[src/rtl/mmcm_drp_ctrl_if.sv]
// Handshake and DRP bundle between the MMCM reconfiguration controller and its surroundings.
// The controller uses the master modport; the MMCM/DRP side and the requester use slave.
interface mmcm_drp_ctrl_if;
   logic        start;
   logic [6:0]  div;
   logic        busy;
   logic        done;
   logic        err;
   logic [1:0]  err_code;
   logic        mmcm_rst;
   logic        locked;
   logic [6:0]  daddr;
   logic        den;
   logic        dwe;
   logic [15:0] di;
   logic [15:0] do_in;
   logic        drdy;

   modport master (
      input  start, div, locked, do_in, drdy,
      output busy, done, err, err_code, mmcm_rst, daddr, den, dwe, di
   );

   modport slave (
      output start, div, locked, do_in, drdy,
      input  busy, done, err, err_code, mmcm_rst, daddr, den, dwe, di
   );
endinterface

[src/rtl/mmcm_drp_ctrl.sv]
// Reprograms the MMCM CLKOUT0 divider over DRP: holds the MMCM in reset, read-modify-writes
// ClkReg1/ClkReg2, releases reset and waits for lock. Must run from the free-running board clock.
module mmcm_drp_ctrl #(
   parameter int DRDY_TIMEOUT = 64,
   parameter int LOCK_TIMEOUT = 1000000
) (
   input  logic            clk,
   input  logic            reset,
   mmcm_drp_ctrl_if.master bus
);

   localparam int MAX_WAIT = (LOCK_TIMEOUT > DRDY_TIMEOUT) ? LOCK_TIMEOUT : DRDY_TIMEOUT;
   localparam int TW       = $clog2(MAX_WAIT + 1);
   localparam logic [TW-1:0] DRDY_LAST = TW'(DRDY_TIMEOUT - 1);
   localparam logic [TW-1:0] LOCK_LAST = TW'(LOCK_TIMEOUT - 1);
   localparam logic [6:0] CLK_REG1 = 7'h08;
   localparam logic [6:0] CLK_REG2 = 7'h09;

   typedef enum logic [2:0] {
      IDLE, RST_ON, RD, RD_WAIT, WR, WR_WAIT, RST_OFF, LOCK_WAIT
   } CtrlState;

   CtrlState      r_state, w_nextState;
   logic          r_busy, w_nextBusy;
   logic          r_done, w_nextDone;
   logic          r_err, w_nextErr;
   logic [1:0]    r_errCode, w_nextErrCode;
   logic          r_mmcmRst, w_nextMmcmRst;
   logic          r_den, w_nextDen;
   logic          r_dwe, w_nextDwe;
   logic [6:0]    r_daddr, w_nextDaddr;
   logic [15:0]   r_di, w_nextDi;
   logic [5:0]    r_high, w_nextHigh;
   logic [5:0]    r_low, w_nextLow;
   logic          r_edge, w_nextEdge;
   logic          r_noCount, w_nextNoCount;
   logic          r_regIdx, w_nextRegIdx;
   logic [TW-1:0] r_timer, w_nextTimer;
   logic [1:0]    r_lockSync;

   logic          w_divValid;
   logic [5:0]    w_divHigh;
   logic [5:0]    w_divLow;
   logic          w_unusedDoBits;

   // LOW = div - floor(div/2) = ceil(div/2); valid range keeps both fields within 6 bits.
   assign w_divValid = (bus.div != 7'd0) && (bus.div != 7'd127);
   assign w_divHigh  = bus.div[6:1];
   assign w_divLow   = w_divHigh + {5'd0, bus.div[0]};
   assign w_unusedDoBits = ^bus.do_in[7:6];

   always_comb begin
      w_nextState   = r_state;
      w_nextBusy    = r_busy;
      w_nextDone    = 1'b0;
      w_nextErr     = 1'b0;
      w_nextErrCode = r_errCode;
      w_nextMmcmRst = r_mmcmRst;
      w_nextDen     = 1'b0;
      w_nextDwe     = 1'b0;
      w_nextDaddr   = r_daddr;
      w_nextDi      = r_di;
      w_nextHigh    = r_high;
      w_nextLow     = r_low;
      w_nextEdge    = r_edge;
      w_nextNoCount = r_noCount;
      w_nextRegIdx  = r_regIdx;
      w_nextTimer   = r_timer;

      case (r_state)
         IDLE: begin
            if (bus.start) begin
               if (!w_divValid) begin
                  w_nextErr     = 1'b1;
                  w_nextErrCode = 2'd1;
               end else begin
                  w_nextErrCode = 2'd0;
                  if (bus.div == 7'd1) begin
                     w_nextHigh    = 6'd1;
                     w_nextLow     = 6'd1;
                     w_nextEdge    = 1'b0;
                     w_nextNoCount = 1'b1;
                  end else begin
                     w_nextHigh    = w_divHigh;
                     w_nextLow     = w_divLow;
                     w_nextEdge    = bus.div[0];
                     w_nextNoCount = 1'b0;
                  end
                  w_nextBusy    = 1'b1;
                  w_nextMmcmRst = 1'b1;
                  w_nextRegIdx  = 1'b0;
                  w_nextState   = RST_ON;
               end
            end
         end
         RST_ON: begin
            w_nextDen   = 1'b1;
            w_nextDaddr = CLK_REG1;
            w_nextState = RD;
         end
         RD: begin
            w_nextTimer = '0;
            w_nextState = RD_WAIT;
         end
         RD_WAIT: begin
            if (bus.drdy) begin
               if (!r_regIdx)
                  w_nextDi = {bus.do_in[15:12], r_high, r_low};
               else
                  w_nextDi = {bus.do_in[15:8], r_edge, r_noCount, bus.do_in[5:0]};
               w_nextDen   = 1'b1;
               w_nextDwe   = 1'b1;
               w_nextState = WR;
            end else if (r_timer == DRDY_LAST) begin
               w_nextErr     = 1'b1;
               w_nextErrCode = 2'd2;
               w_nextMmcmRst = 1'b0;
               w_nextBusy    = 1'b0;
               w_nextState   = IDLE;
            end else begin
               w_nextTimer = r_timer + TW'(1);
            end
         end
         WR: begin
            w_nextTimer = '0;
            w_nextState = WR_WAIT;
         end
         WR_WAIT: begin
            if (bus.drdy) begin
               if (!r_regIdx) begin
                  w_nextRegIdx = 1'b1;
                  w_nextDaddr  = CLK_REG2;
                  w_nextDen    = 1'b1;
                  w_nextState  = RD;
               end else begin
                  w_nextMmcmRst = 1'b0;
                  w_nextTimer   = '0;
                  w_nextState   = RST_OFF;
               end
            end else if (r_timer == DRDY_LAST) begin
               w_nextErr     = 1'b1;
               w_nextErrCode = 2'd2;
               w_nextMmcmRst = 1'b0;
               w_nextBusy    = 1'b0;
               w_nextState   = IDLE;
            end else begin
               w_nextTimer = r_timer + TW'(1);
            end
         end
         // The lock window starts counting in the cycle the MMCM reset is released.
         RST_OFF: begin
            w_nextTimer = r_timer + TW'(1);
            w_nextState = LOCK_WAIT;
         end
         LOCK_WAIT: begin
            if (r_lockSync[1]) begin
               w_nextDone  = 1'b1;
               w_nextBusy  = 1'b0;
               w_nextState = IDLE;
            end else if (r_timer == LOCK_LAST) begin
               w_nextErr     = 1'b1;
               w_nextErrCode = 2'd3;
               w_nextBusy    = 1'b0;
               w_nextState   = IDLE;
            end else begin
               w_nextTimer = r_timer + TW'(1);
            end
         end
         default: w_nextState = IDLE;
      endcase
   end

   always_ff @(posedge clk) begin
      if (reset) begin
         r_state    <= IDLE;
         r_busy     <= 1'b0;
         r_done     <= 1'b0;
         r_err      <= 1'b0;
         r_errCode  <= 2'd0;
         r_mmcmRst  <= 1'b0;
         r_den      <= 1'b0;
         r_dwe      <= 1'b0;
         r_daddr    <= 7'd0;
         r_di       <= 16'd0;
         r_high     <= 6'd0;
         r_low      <= 6'd0;
         r_edge     <= 1'b0;
         r_noCount  <= 1'b0;
         r_regIdx   <= 1'b0;
         r_timer    <= '0;
         r_lockSync <= 2'b00;
      end else begin
         r_state    <= w_nextState;
         r_busy     <= w_nextBusy;
         r_done     <= w_nextDone;
         r_err      <= w_nextErr;
         r_errCode  <= w_nextErrCode;
         r_mmcmRst  <= w_nextMmcmRst;
         r_den      <= w_nextDen;
         r_dwe      <= w_nextDwe;
         r_daddr    <= w_nextDaddr;
         r_di       <= w_nextDi;
         r_high     <= w_nextHigh;
         r_low      <= w_nextLow;
         r_edge     <= w_nextEdge;
         r_noCount  <= w_nextNoCount;
         r_regIdx   <= w_nextRegIdx;
         r_timer    <= w_nextTimer;
         r_lockSync <= {r_lockSync[0], bus.locked};
      end
   end

   assign bus.busy     = r_busy;
   assign bus.done     = r_done;
   assign bus.err      = r_err;
   assign bus.err_code = r_errCode;
   assign bus.mmcm_rst = r_mmcmRst;
   assign bus.den      = r_den;
   assign bus.dwe      = r_dwe;
   assign bus.daddr    = r_daddr;
   assign bus.di       = r_di;

endmodule
[src/flat_wrapper.sv]
// flat-port wrapper written by rule: the top's interface ports become plain ports
module mmcm_drp_ctrl_flat 
#(
   parameter int DRDY_TIMEOUT = 64,
   parameter int LOCK_TIMEOUT = 1000000
)
  (clk, reset, bus_start, bus_div, bus_locked, bus_do_in, bus_drdy, bus_busy, bus_done, bus_err, bus_err_code, bus_mmcm_rst, bus_daddr, bus_den, bus_dwe, bus_di);
  mmcm_drp_ctrl_if bus_i ();
  input  logic clk;
  input  logic reset;
  input wire logic [$bits(bus_i.start)-1:0] bus_start;
  input wire logic [$bits(bus_i.div)-1:0] bus_div;
  input wire logic [$bits(bus_i.locked)-1:0] bus_locked;
  input wire logic [$bits(bus_i.do_in)-1:0] bus_do_in;
  input wire logic [$bits(bus_i.drdy)-1:0] bus_drdy;
  output wire logic [$bits(bus_i.busy)-1:0] bus_busy;
  output wire logic [$bits(bus_i.done)-1:0] bus_done;
  output wire logic [$bits(bus_i.err)-1:0] bus_err;
  output wire logic [$bits(bus_i.err_code)-1:0] bus_err_code;
  output wire logic [$bits(bus_i.mmcm_rst)-1:0] bus_mmcm_rst;
  output wire logic [$bits(bus_i.daddr)-1:0] bus_daddr;
  output wire logic [$bits(bus_i.den)-1:0] bus_den;
  output wire logic [$bits(bus_i.dwe)-1:0] bus_dwe;
  output wire logic [$bits(bus_i.di)-1:0] bus_di;
  assign bus_i.start = bus_start;
  assign bus_i.div = bus_div;
  assign bus_i.locked = bus_locked;
  assign bus_i.do_in = bus_do_in;
  assign bus_i.drdy = bus_drdy;
  assign bus_busy = bus_i.busy;
  assign bus_done = bus_i.done;
  assign bus_err = bus_i.err;
  assign bus_err_code = bus_i.err_code;
  assign bus_mmcm_rst = bus_i.mmcm_rst;
  assign bus_daddr = bus_i.daddr;
  assign bus_den = bus_i.den;
  assign bus_dwe = bus_i.dwe;
  assign bus_di = bus_i.di;
  mmcm_drp_ctrl #(.DRDY_TIMEOUT(DRDY_TIMEOUT), .LOCK_TIMEOUT(LOCK_TIMEOUT)) u_core (.clk(clk), .reset(reset), .bus(bus_i));
endmodule
[config.mk]
export PLATFORM = ihp-sg13g2
export DESIGN_NAME = mmcm_drp_ctrl_flat
export DESIGN_NICKNAME = d
export VERILOG_FILES = /design/src/rtl/mmcm_drp_ctrl_if.sv /design/src/rtl/mmcm_drp_ctrl.sv /design/src/flat_wrapper.sv
export SDC_FILE = /design/constraint.sdc
export NUM_CORES = 1
export LEC_CHECK = 0
export ABC_AREA = 1
export BUFFER_PORTS_ARGS = -buffer_cell sg13g2_buf_2
export CAP_MARGIN = 20
export CORE_MARGIN = 22
export CORE_UTILIZATION = 45
export CTS_BUF_LIST = sg13g2_buf_16
export CTS_CLUSTER_DIAMETER = 150
export CTS_CLUSTER_SIZE = 6
export DETAILED_ROUTE_END_ITERATION = 16
export PLACE_DENSITY = 0.67
export SYNTH_ARGS = -nofsm -noshare
export SYNTH_HDL_FRONTEND = slang
export SYNTH_SLANG_ARGS = --single-unit
[constraint.sdc]
create_clock -name clk -period 1.49 [get_ports clk]
set_input_delay 0.0745 -clock clk [delete_from_list [all_inputs] [get_ports clk]]
set_output_delay 0.0745 -clock clk [all_outputs]
set_load 0.05 [all_outputs]
# Yosys cells after proc, flatten, opt, wreduce, memory -nomap -nowiden
# Cells that the tools add are included.
# op_classes
n_addsub,2
eq_ne,23
muxes,59
bitwise_logic,2
n_reduce_logical,21
# ops
op,count
20-bit 2-to-1 mux,6
20-bit case mux with 5 select lines,1
1-bit 2-to-1 mux,26
3-bit 2-to-1 mux,8
3-bit case mux with 8 select lines,1
"20-bit by 1-bit adder with 20-bit output, second input constant",1
"20-bit equality test, second input constant",1
"20-bit by 6-bit equality test with 1-bit output, second input constant",1
7-bit 2-to-1 mux,2
"2-bit != test, second input constant",7
7-bit case mux with 2 select lines,1
"3-bit equality test, second input constant",4
12-bit 2-to-1 mux,1
6-bit 2-to-1 mux,2
1-bit case mux with 3 select lines,4
6-bit AND reduction,2
2-bit 2-to-1 mux,5
5-bit AND reduction,2
3-bit AND reduction,3
2-bit OR reduction,4
"7-bit by 1-bit equality test with 1-bit output, second input constant",1
"7-bit != test, second input constant",1
7-bit nonzero test,1
6-bit by 1-bit adder with 6-bit output,1
other kinds (15),21
# word_totals
regBits,71
inputBits,28
out_inout_bits,31
wordCells,124

# Depth between registers and ports, before layout
# Gate-level depths: netlist of the first run.
# logic_depth
depth_word,5
mapped_depth,14
ltp_nobuf,14

# Least setup slack after synthesis of the first run
# Ideal clock, no wire load.
# synth_path
path_type,reg2reg
from,register u_core.r_state[2]
to,register u_core.r_timer[16]
setup_ns,0.118
arrival_ns,1.189
required_time_ns,1.372
path_slack_ns,0.184
path_stages_with_launch,13
n_path_buf,0
period_less_slack_ns,1.306
path_cell_list,dfrbpq_1 -> nor2_1 -> inv_1 -> nor2_1 -> nand2_1 -> nand2_1 -> nor3_2 -> nand3_1 -> nor3_2 -> nand2_2 -> nand2_1 -> nand2_1 -> nor2b_1
# synth_between
elab_chain_len,4
elab_cells_between_ends,14
classes_between,10 x eq/ne; 1 x mux; 3 x reduce/logical
# synth_lines
element,line,source
from (decl),mmcm_drp_ctrl.sv:23,"CtrlState r_state, w_nextState;"
from (signal assigned),mmcm_drp_ctrl.sv:193,r_state <= w_nextState;
3-bit by 2-bit equality test with 1-bit output or 3-bit equality test (tied branches),mmcm_drp_ctrl.sv:70,case (r_state)
2-bit OR reduction (no line),n/a,
5-bit nonzero test (no line),n/a,
5-bit AND reduction (no line),n/a,
to (signal assigned),mmcm_drp_ctrl.sv:208,r_timer <= w_nextTimer;
to (decl),mmcm_drp_ctrl.sv:38,"logic [TW-1:0] r_timer, w_nextTimer;"
# Several ways; a longest one is shown, not always the timed one.
# A chain may end at the register's enable or synchronous reset.

# Final worst setup path of the first run
# layout_path
from,register u_core.r_timer[1]
to,"register u_core.r_errCode[0], in the netlist u_core.bus.err_code[0]"
# layout_between
elab_chain_len,3
elab_cells_between_ends,5
classes_between,4 x eq/ne; 1 x reduce/logical
# layout_lines
element,line,source
20-bit equality test or 20-bit by 6-bit equality test with 1-bit output (tied branches),"mmcm_drp_ctrl.sv:160, mmcm_drp_ctrl.sv:114, mmcm_drp_ctrl.sv:140",
2-bit by 1-bit != test with 1-bit output (no line),n/a,
6-bit AND reduction (no line) (*),n/a,
to (signal assigned),mmcm_drp_ctrl.sv:197,r_errCode <= w_nextErrCode;
to (decl),mmcm_drp_ctrl.sv:27,"logic [1:0] r_errCode, w_nextErrCode;"
# Mark *: on every way between the ends. The rest lies on a longest branch, timed or not.

==> results of run 1 <==
-- worst paths after layout --
kind              slack, ns  cells after the start                 start                     end
setup reg to reg       0.12                     13     u_core.r_timer[1]  u_core.bus.err_code[0]
setup / recovery       0.12                     13     u_core.r_timer[1]  u_core.bus.err_code[0]
hold / removal         0.02                      2            bus_locked    u_core.r_lockSync[0]
hold reg to reg        0.27                      1  u_core.r_lockSync[0]    u_core.r_lockSync[1]
-- Yosys cell counts --
library cell	number
a221oi_1	9
buf_1	16
a21oi_1	58
nand2_1	43
nor4_1	5
a22oi_1	1
xor2_1	1
xnor2_1	4
nor2b_2	1
nor3_2	3
o21ai_1	35
nand4_1	2
buf_2	5
tiehi	1
nand2_2	5
nand2b_1	5
nand3b_1	1
nor3_1	20
nor2_1	52
nor2b_1	11
nor2_2	1
and2_1	2
inv_2	4
tielo	1
nand3_1	16
dfrbpq_1	66
inv_1	56
a21o_1	2
-- cell families (layout without fill, tap and decap cells) --
| kind of cell | after synthesis | after routing |
|---|---|---|
| buffers and inverters | 81 | 199 |
| xor gates and xnor gates | 5 | 5 |
| and+or+nand+nor | 167 | 167 |
| DFF | 66 | 66 |
| other | 2 | 71 |
| AOI/OAI and AO/OA | 105 | 105 |
-- final cells by class --
type	instances	share of cell area
flip-flops and latches	66	0.384
multi-input cells	277	0.305
repair buffers	108	0.111
clock buffers	17	0.0914
tie cells	71	0.0611
inverters	60	0.0396
clock inverters	14	0.00903
-- state kept, by name (all words and copies together) (netlist names), 2 cells and up --
name	cells
u_core.bus.daddr	2
u_core.bus.di	16
u_core.bus.err_code	2
u_core.r_high	6
u_core.r_lockSync	2
u_core.r_low	6
u_core.r_state	3
u_core.r_timer	20
-- layer usage --
metal	track usage	routed length, µm	vias up
Metal1	-	-	1743
Metal2	0.168	6870	1419
Metal3	0.106	5280	72
Metal4	0	365	0
Metal5	0	0	-
-- repair_timing --
action,CTS,global route
setup buffers,0,5
endpoints found under the setup margin,1,34
pin swaps,0,7
resized for setup,1,22
gates cloned,0,0
-- stage by stage --
stage,worst slack (ns),TNS [ns],instances,hold slack [ns],util
2_1_floorplan,0.184,0,495,0.165,-
3_3_place_gp,0.107,0,577,0.232,0.561
3_5_place_dp,0.0186,0,577,0.238,0.561
4_1_cts,0.0262,0,608,0.00784,0.625
5_1_grt,-0.0122,-0.0261,613,0.00377,0.635
6_report,0.118,0,613,0.0244,0.635
-- power by group through the flow --
| stage | combinational, mW | clock, mW | sequential [mW] |
|---|---|---|---|
| 5_1_grt | 1.05 | 2.44 | 2.77 |
| 2_1_floorplan | 0.513 | 0 | 2.87 |
| 3_3_place_gp | 0.885 | 0 | 2.77 |
| 6_report | 0.947 | 2.33 | 2.76 |
| 3_5_place_dp | 0.900 | 0 | 2.78 |
| 4_1_cts | 0.911 | 2.36 | 2.76 |
==> results.md, run 1 <==
* Largest stage delay, worst path at 0.19 ns
* Main combinational cell family by area after synthesis: simple AND/OR/NAND/NOR gates
* Critical path's top delay family: simple AND/OR/NAND/NOR gates
* Synth top area share at 0.520
* Vias per inst at 5.28
* Arr. time, crit path at 1.46 ns
* Die span in y at roughly 160 µm
* Multi-input gate area at approximately 0.0026 mm²
* Simple-gate portion of the synthesized area at 0.224
* RSZ-0062 raised after global routing: yes
* CP Launch Type: register
* Mux share of post-synthesis cell area at 0
* Drt total wl at 12.5 mm
* Mapped cell area at 0.00622 mm²
* Final cycle utilization of the critical path at 0.921
* Die area at 0.0261 mm²
* Post-route cell area at 0.00844 mm²
* Sequential area share after synthesis at 0.520
* CTS tree: built
* DRT antenna net count at 0
* Clk_skew at 0.00930 ns
* HPWL after DPL at between 9 and 10 mm
* Fin. Hold Viols at 0
* Mapped Avg Cell Area at 14.6 µm²
* FF+latch area at 0.00324 mm²
* Antenna violations before repair at 0
* Worst-path maximum fanout at 4
* Post-synthesis compound-gate area fraction at 0.162
* Max VDD drop at 11.0 mV
* Commonest non-fill, non-tap cell in the layout: inv_1
* Gpl congestion at 0.519
* Slew margin rel. at 0.916
* Main area contributors after synthesis: dfrbpq_1, a21oi_1, nor2_1
* Status: complete, but fails checks
* Flop pwr share at 0.457
* Drt wl/cell at between 20 and 25 µm
* Fmax achieved at 729 MHz
* Drt initial violations at 162
* Setup-failing EPs final at 0
* Area leader, netlist: dfrbpq_1
* Clk pwr share at 0.386
* Area of placed instances at 0.00744 mm²
* Diodes inserted at 0
* CP Class: reg2reg
* Net Sw Frac at 0.221
* Vias in the first global route at about 3300
* Max-cap violations at 0
* Critical path's slowest cell: dfrbpq_1
* Slew @ Worst Pin at approximately 0.21 ns
* Fin. max-slew vios at 0
* Required time worst endpoint at 1.58 ns
* First-pass GRT wire length at roughly 20 mm
* TritonCTS Sinks at between 60 and 70
* Worst path bufs/invs at 3
* Switching power at roughly 1.3 mW
* Library cells used by synthesis at 28
* Max clock buf depth at 2
* Worst-Skew Late Latency at approximately 0.21 ns
* Nets at 629
* Lkg Pwr at 350 nW
* Die X at about 160 µm
* Residual DRC count at 0
* Clock slew at reported path FFs at 0.02 ns
* DR pass1 iterations at 4
* Commonest cells after routing, fill and taps aside: inv_1, tiehi, dfrbpq_1
* Crit. End Element: register
* TritonCTS Buffers at 17
* Top-Level Pins at 59
* Core ar. at 0.0133 mm²
* Ys Warns at 1
* Pint at 4.70 mW
* PwrDens at 715 mW/mm²
* Via count at around 3200
* #FFs+latches synth at 66
* Global route total overflow at 0
* Comb pwr share at 0.157
* Hold Path Class: in2reg
* Crit path cell chain: nand2_2 > nor2b_2 > nand3_1 > buf_4 > nor3_2 > buf_2 > nand2_2 > nor2_1 > inv_1 > a21oi_2 > nand3_1 > nor2b_1 > nor2_1
* Cells after Synth at 426
* Share of cells above drive strength 1 at 0.181
* Pin count of the biggest net entering global routing at 17
* Cell Rows at 30
* XOR/XNOR Fraction of Synth Area at 0.0117
* Starting density of the core at 0.468
* H-tree Lvls at 4
* Failing checks: max-fanout violations
* Clock Tree Root: buf_16
* Fill count at 706
* Tmin final at 1.37 ns
* Total design power at 6.03 mW
* Total track usage at 0.0667
* # port buffers at just over 50
* Max-fanout violation count at 1
* Hold Buf Count CTS at 0
* Tap cells at 0
* Area grow syn2layout at 35.6%
(Power assumes the default switching activity.)
==> run 2, diff against run 1 <==
clock period = 1.4 ns   (was 1.49 ns; I/O delays follow)
==> run 2 against run 1 <==
Compared with the run above:
- the run ends with max-fanout violations, negative setup slack unresolved
- combinational power increased by 15%
- design area increased by 3.1%
- via count rose by 2.0%
- flip-flop and latch count stayed put
- clock skew decreased by 0.0024 ns
- maximum frequency is 2.9% lower
- core utilization up 2.0 points
- final cell count is 4.6% higher
- register-to-register slack got worse by 0.13 ns
- power up 7.9%
- highest routed layer unchanged
==> results.md, run 2 (synthesis gave the netlist of run 1 again) <==
* Total design power at 6.51 mW (+7.9%)
* DRT antenna net count at 0 (unchanged)
* Commonest cells after routing, fill and taps aside: buf_1, inv_1, tiehi
* Largest stage delay, worst path at 0.18 ns (about the same)
* Max-fanout violation count at 1 (unchanged)
* Final worst slack at -0.0130 ns (-0.131 ns)
* Share of cells above drive strength 1 at 0.203 (+0.0217)
* Vias per inst at 5.15 (-2.4%)
* Global route total overflow at 0 (unchanged)
* RSZ-0062 raised after global routing: yes
* Max-cap violations at 0 (unchanged)
* Crit path cell chain: nand2_2 > nor2b_2 > nand3_1 > buf_4 > nor3_2 > nand3_1 > buf_2 > nand3_1 > nor3_2 > buf_2 > and2_1 > nor3_2
* Post-route cell area at 0.00870 mm² (+3.1%)
* Worst-path maximum fanout at 4 (unchanged)
* Critical path's top delay family: simple AND/OR/NAND/NOR gates
* Fmax achieved at 708 MHz (-2.9%)
* Antenna violations before repair at 0 (unchanged)
* Gpl congestion at 0.523 (+0.83%)
* GR Layer Usage Metal3 at 0.105 (-0.000803)
* GRT Max-Usage Layer: Metal2
* Final cycle utilization of the critical path at 1.01 (+0.0884)
* Arr. time, crit path at 1.49 ns (+0.03 ns)
* TritonCTS Buffers at 17 (unchanged)
* Hold Buf Count CTS at 0 (unchanged)
* Worst-Skew Late Latency at 0.21 ns (about the same)
* Slew margin rel. at 0.902 (-0.0137)
* DR pass1 iterations at 4 (unchanged)
* Area of placed instances at 0.00758 mm² (+1.8%)
* Status: complete, but fails checks
* HPWL after DPL at 9.74 mm (+0.40%)
* Starting density of the core at 0.468 (unchanged)
* Required time worst endpoint at 1.48 ns (-0.10 ns)
* CP Class: reg2reg
* Tmin final at 1.41 ns (+0.0408 ns)
* Crit path to: u_core.r_timer[14]
* Fin Setup TNS at -0.0137 ns (-0.0137 ns)
* Worst setup path start: u_core.r_timer[0]
* CTS tree: built
* Residual DRC count at 0 (unchanged)
* Max reg flops at 20 (unchanged)
* Commonest non-fill, non-tap cell in the layout: buf_1
* Core ar. at 0.0133 mm² (unchanged)
* Fin. max-slew vios at 0 (unchanged)
* Setup-failing EPs final at 2 (+2)
* GRT Metal2 Usage at 0.171 (+0.00281)
* Nets at 657 (+4.5%)
* Fin. Hold Viols at 0 (unchanged)
* Die area at 0.0261 mm² (unchanged)
* Max VDD drop at 9.80 mV (-11%)
* Die span in y at 162 µm (unchanged)
* Number of cells on the critical path at 12 (-1)
* Lkg Pwr at 335 nW (-4.3%)
* Failing checks: max-fanout violations, negative setup slack
* Reg-to-Reg End: u_core.r_timer[14]
* Max clock buf depth at 2 (unchanged)
* Diodes inserted at 0 (unchanged)
* Clk_skew at 0.00688 ns (-0.00243 ns)
* Tap cells at 0 (unchanged)
* Area grow syn2layout at 39.8%
* R2R cell count at 12 (-1)
* Clock slew at reported path FFs at 0.02 ns (about the same)
* Pin count of the biggest net entering global routing at 17 (unchanged)
* # port buffers at 51 (unchanged)
* Top-Level Pins at 59 (unchanged)
* Total track usage at 0.0671 (+0.000381)
* FF-to-FF Start: u_core.r_timer[0]
* Via count at 3300 (+2.0%)
* CP Launch Type: register
* Hold Path Class: in2reg
* Drt wl/cell at 19.8 µm (-2.9%)
* Crit. End Element: register
* Inst Count DP at 593 (+2.8%)
* First-pass GRT wire length at 20.0 mm (+0.80%)
* Slew @ Worst Pin at 0.245 ns (+0.0343 ns)
* Drt total wl at 12.7 mm (+1.6%)
* TritonCTS Sinks at 66 (unchanged)
* Top reg by flops: u_core.r_timer
* Critical path's slowest cell: dfrbpq_2
* R2r setup slk at -0.01 ns (-0.13 ns)
* Drt initial violations at 138 (-15%)
* Metal4 GRT Util at 0 (unchanged)
* Fill count at 700 (-0.85%)
* PwrDens at 748 mW/mm² (+4.6%)
* Vias in the first global route at 3471 (+3.6%)
* Die X at 162 µm (unchanged)
* Cell Rows at 30 (unchanged)
* H-tree Lvls at 4 (unchanged)
* Worst path bufs/invs at 3 (unchanged)
* Clock Tree Root: buf_16
* Non-Filler Instances at 641 (+4.6%)
run 2: cell count changes in the layout (fill, tap and decap cells not counted), moves of 3 or more:
cell and change:
dfrbpq_2 +3, buf_2 +6, buf_1 +22, dfrbpq_1 -3, nand2_2 +3, nor3_2 +4
nor3_1 -4, nand2_1 -3
run 2: per-stage QoR:
step / hold slack [ns] / util / setup WS [ns]
2_1_floorplan: 0.160 / - / 0.0936
3_3_place_gp: 0.227 / 0.570 / 0.0469
3_5_place_dp: 0.225 / 0.570 / -0.0198
4_1_cts: 0.00448 / 0.636 / 0.00146
5_1_grt: 0.00339 / 0.655 / -0.154
6_report: 0.0143 / 0.655 / -0.0130
run 2: final cells by class:
type                            instances  area, µm²  area share
Sequential cell                        66       3240       0.373
Multi-Input combinational cell        277       2610       0.300
Timing Repair Buffer                  136       1150       0.132
Clock buffer                           17        771      0.0887
Tie cell                               71        515      0.0593
Inverter                               60        337      0.0388
Clock inverter                         14       76.2     0.00876
run 2: worst min path at each step:
stage | slack (ns) | from | cells after the start | end
CTS | 0.004 | bus_locked | 2 | u_core.r_lockSync[0]
finish | 0.01 | bus_locked | 2 | u_core.r_lockSync[0]
floorplan | 0.16 | bus_locked | 1 | u_core.r_lockSync[0]
global placement | 0.23 | bus_locked | 2 | u_core.r_lockSync[0]
global route | 0.003 | bus_locked | 2 | u_core.r_lockSync[0]
detailed placement | 0.23 | bus_locked | 2 | u_core.r_lockSync[0]
run 2: power by group:
group / internal, mW / switching, mW
sequential: 2.86 / 0.0745
clock: 1.78 / 0.702
combinational: 0.409 / 0.681
total: 5.05 / 1.46
run 2: worst reg2reg max path, delay by kind of cell, from the launching register on:
kind | cells | stage delay (ns)
simple gates | 9 | 0.79
flops | 1 | 0.18
buf+inv | 3 | 0.32
run 2: repair_timing:
item                                    4_1_cts  5_1_grt
endpoints found under the setup margin        7       37
setup buffers                                 2       17
resized for setup                             3       36
pin swaps                                     3       17
run 2: per-layer routing:
metal   vias up  wire [µm]
Metal5        -          0
Metal4        0        209
Metal3       46       5290
Metal2     1457       7210
Metal1     1797          -
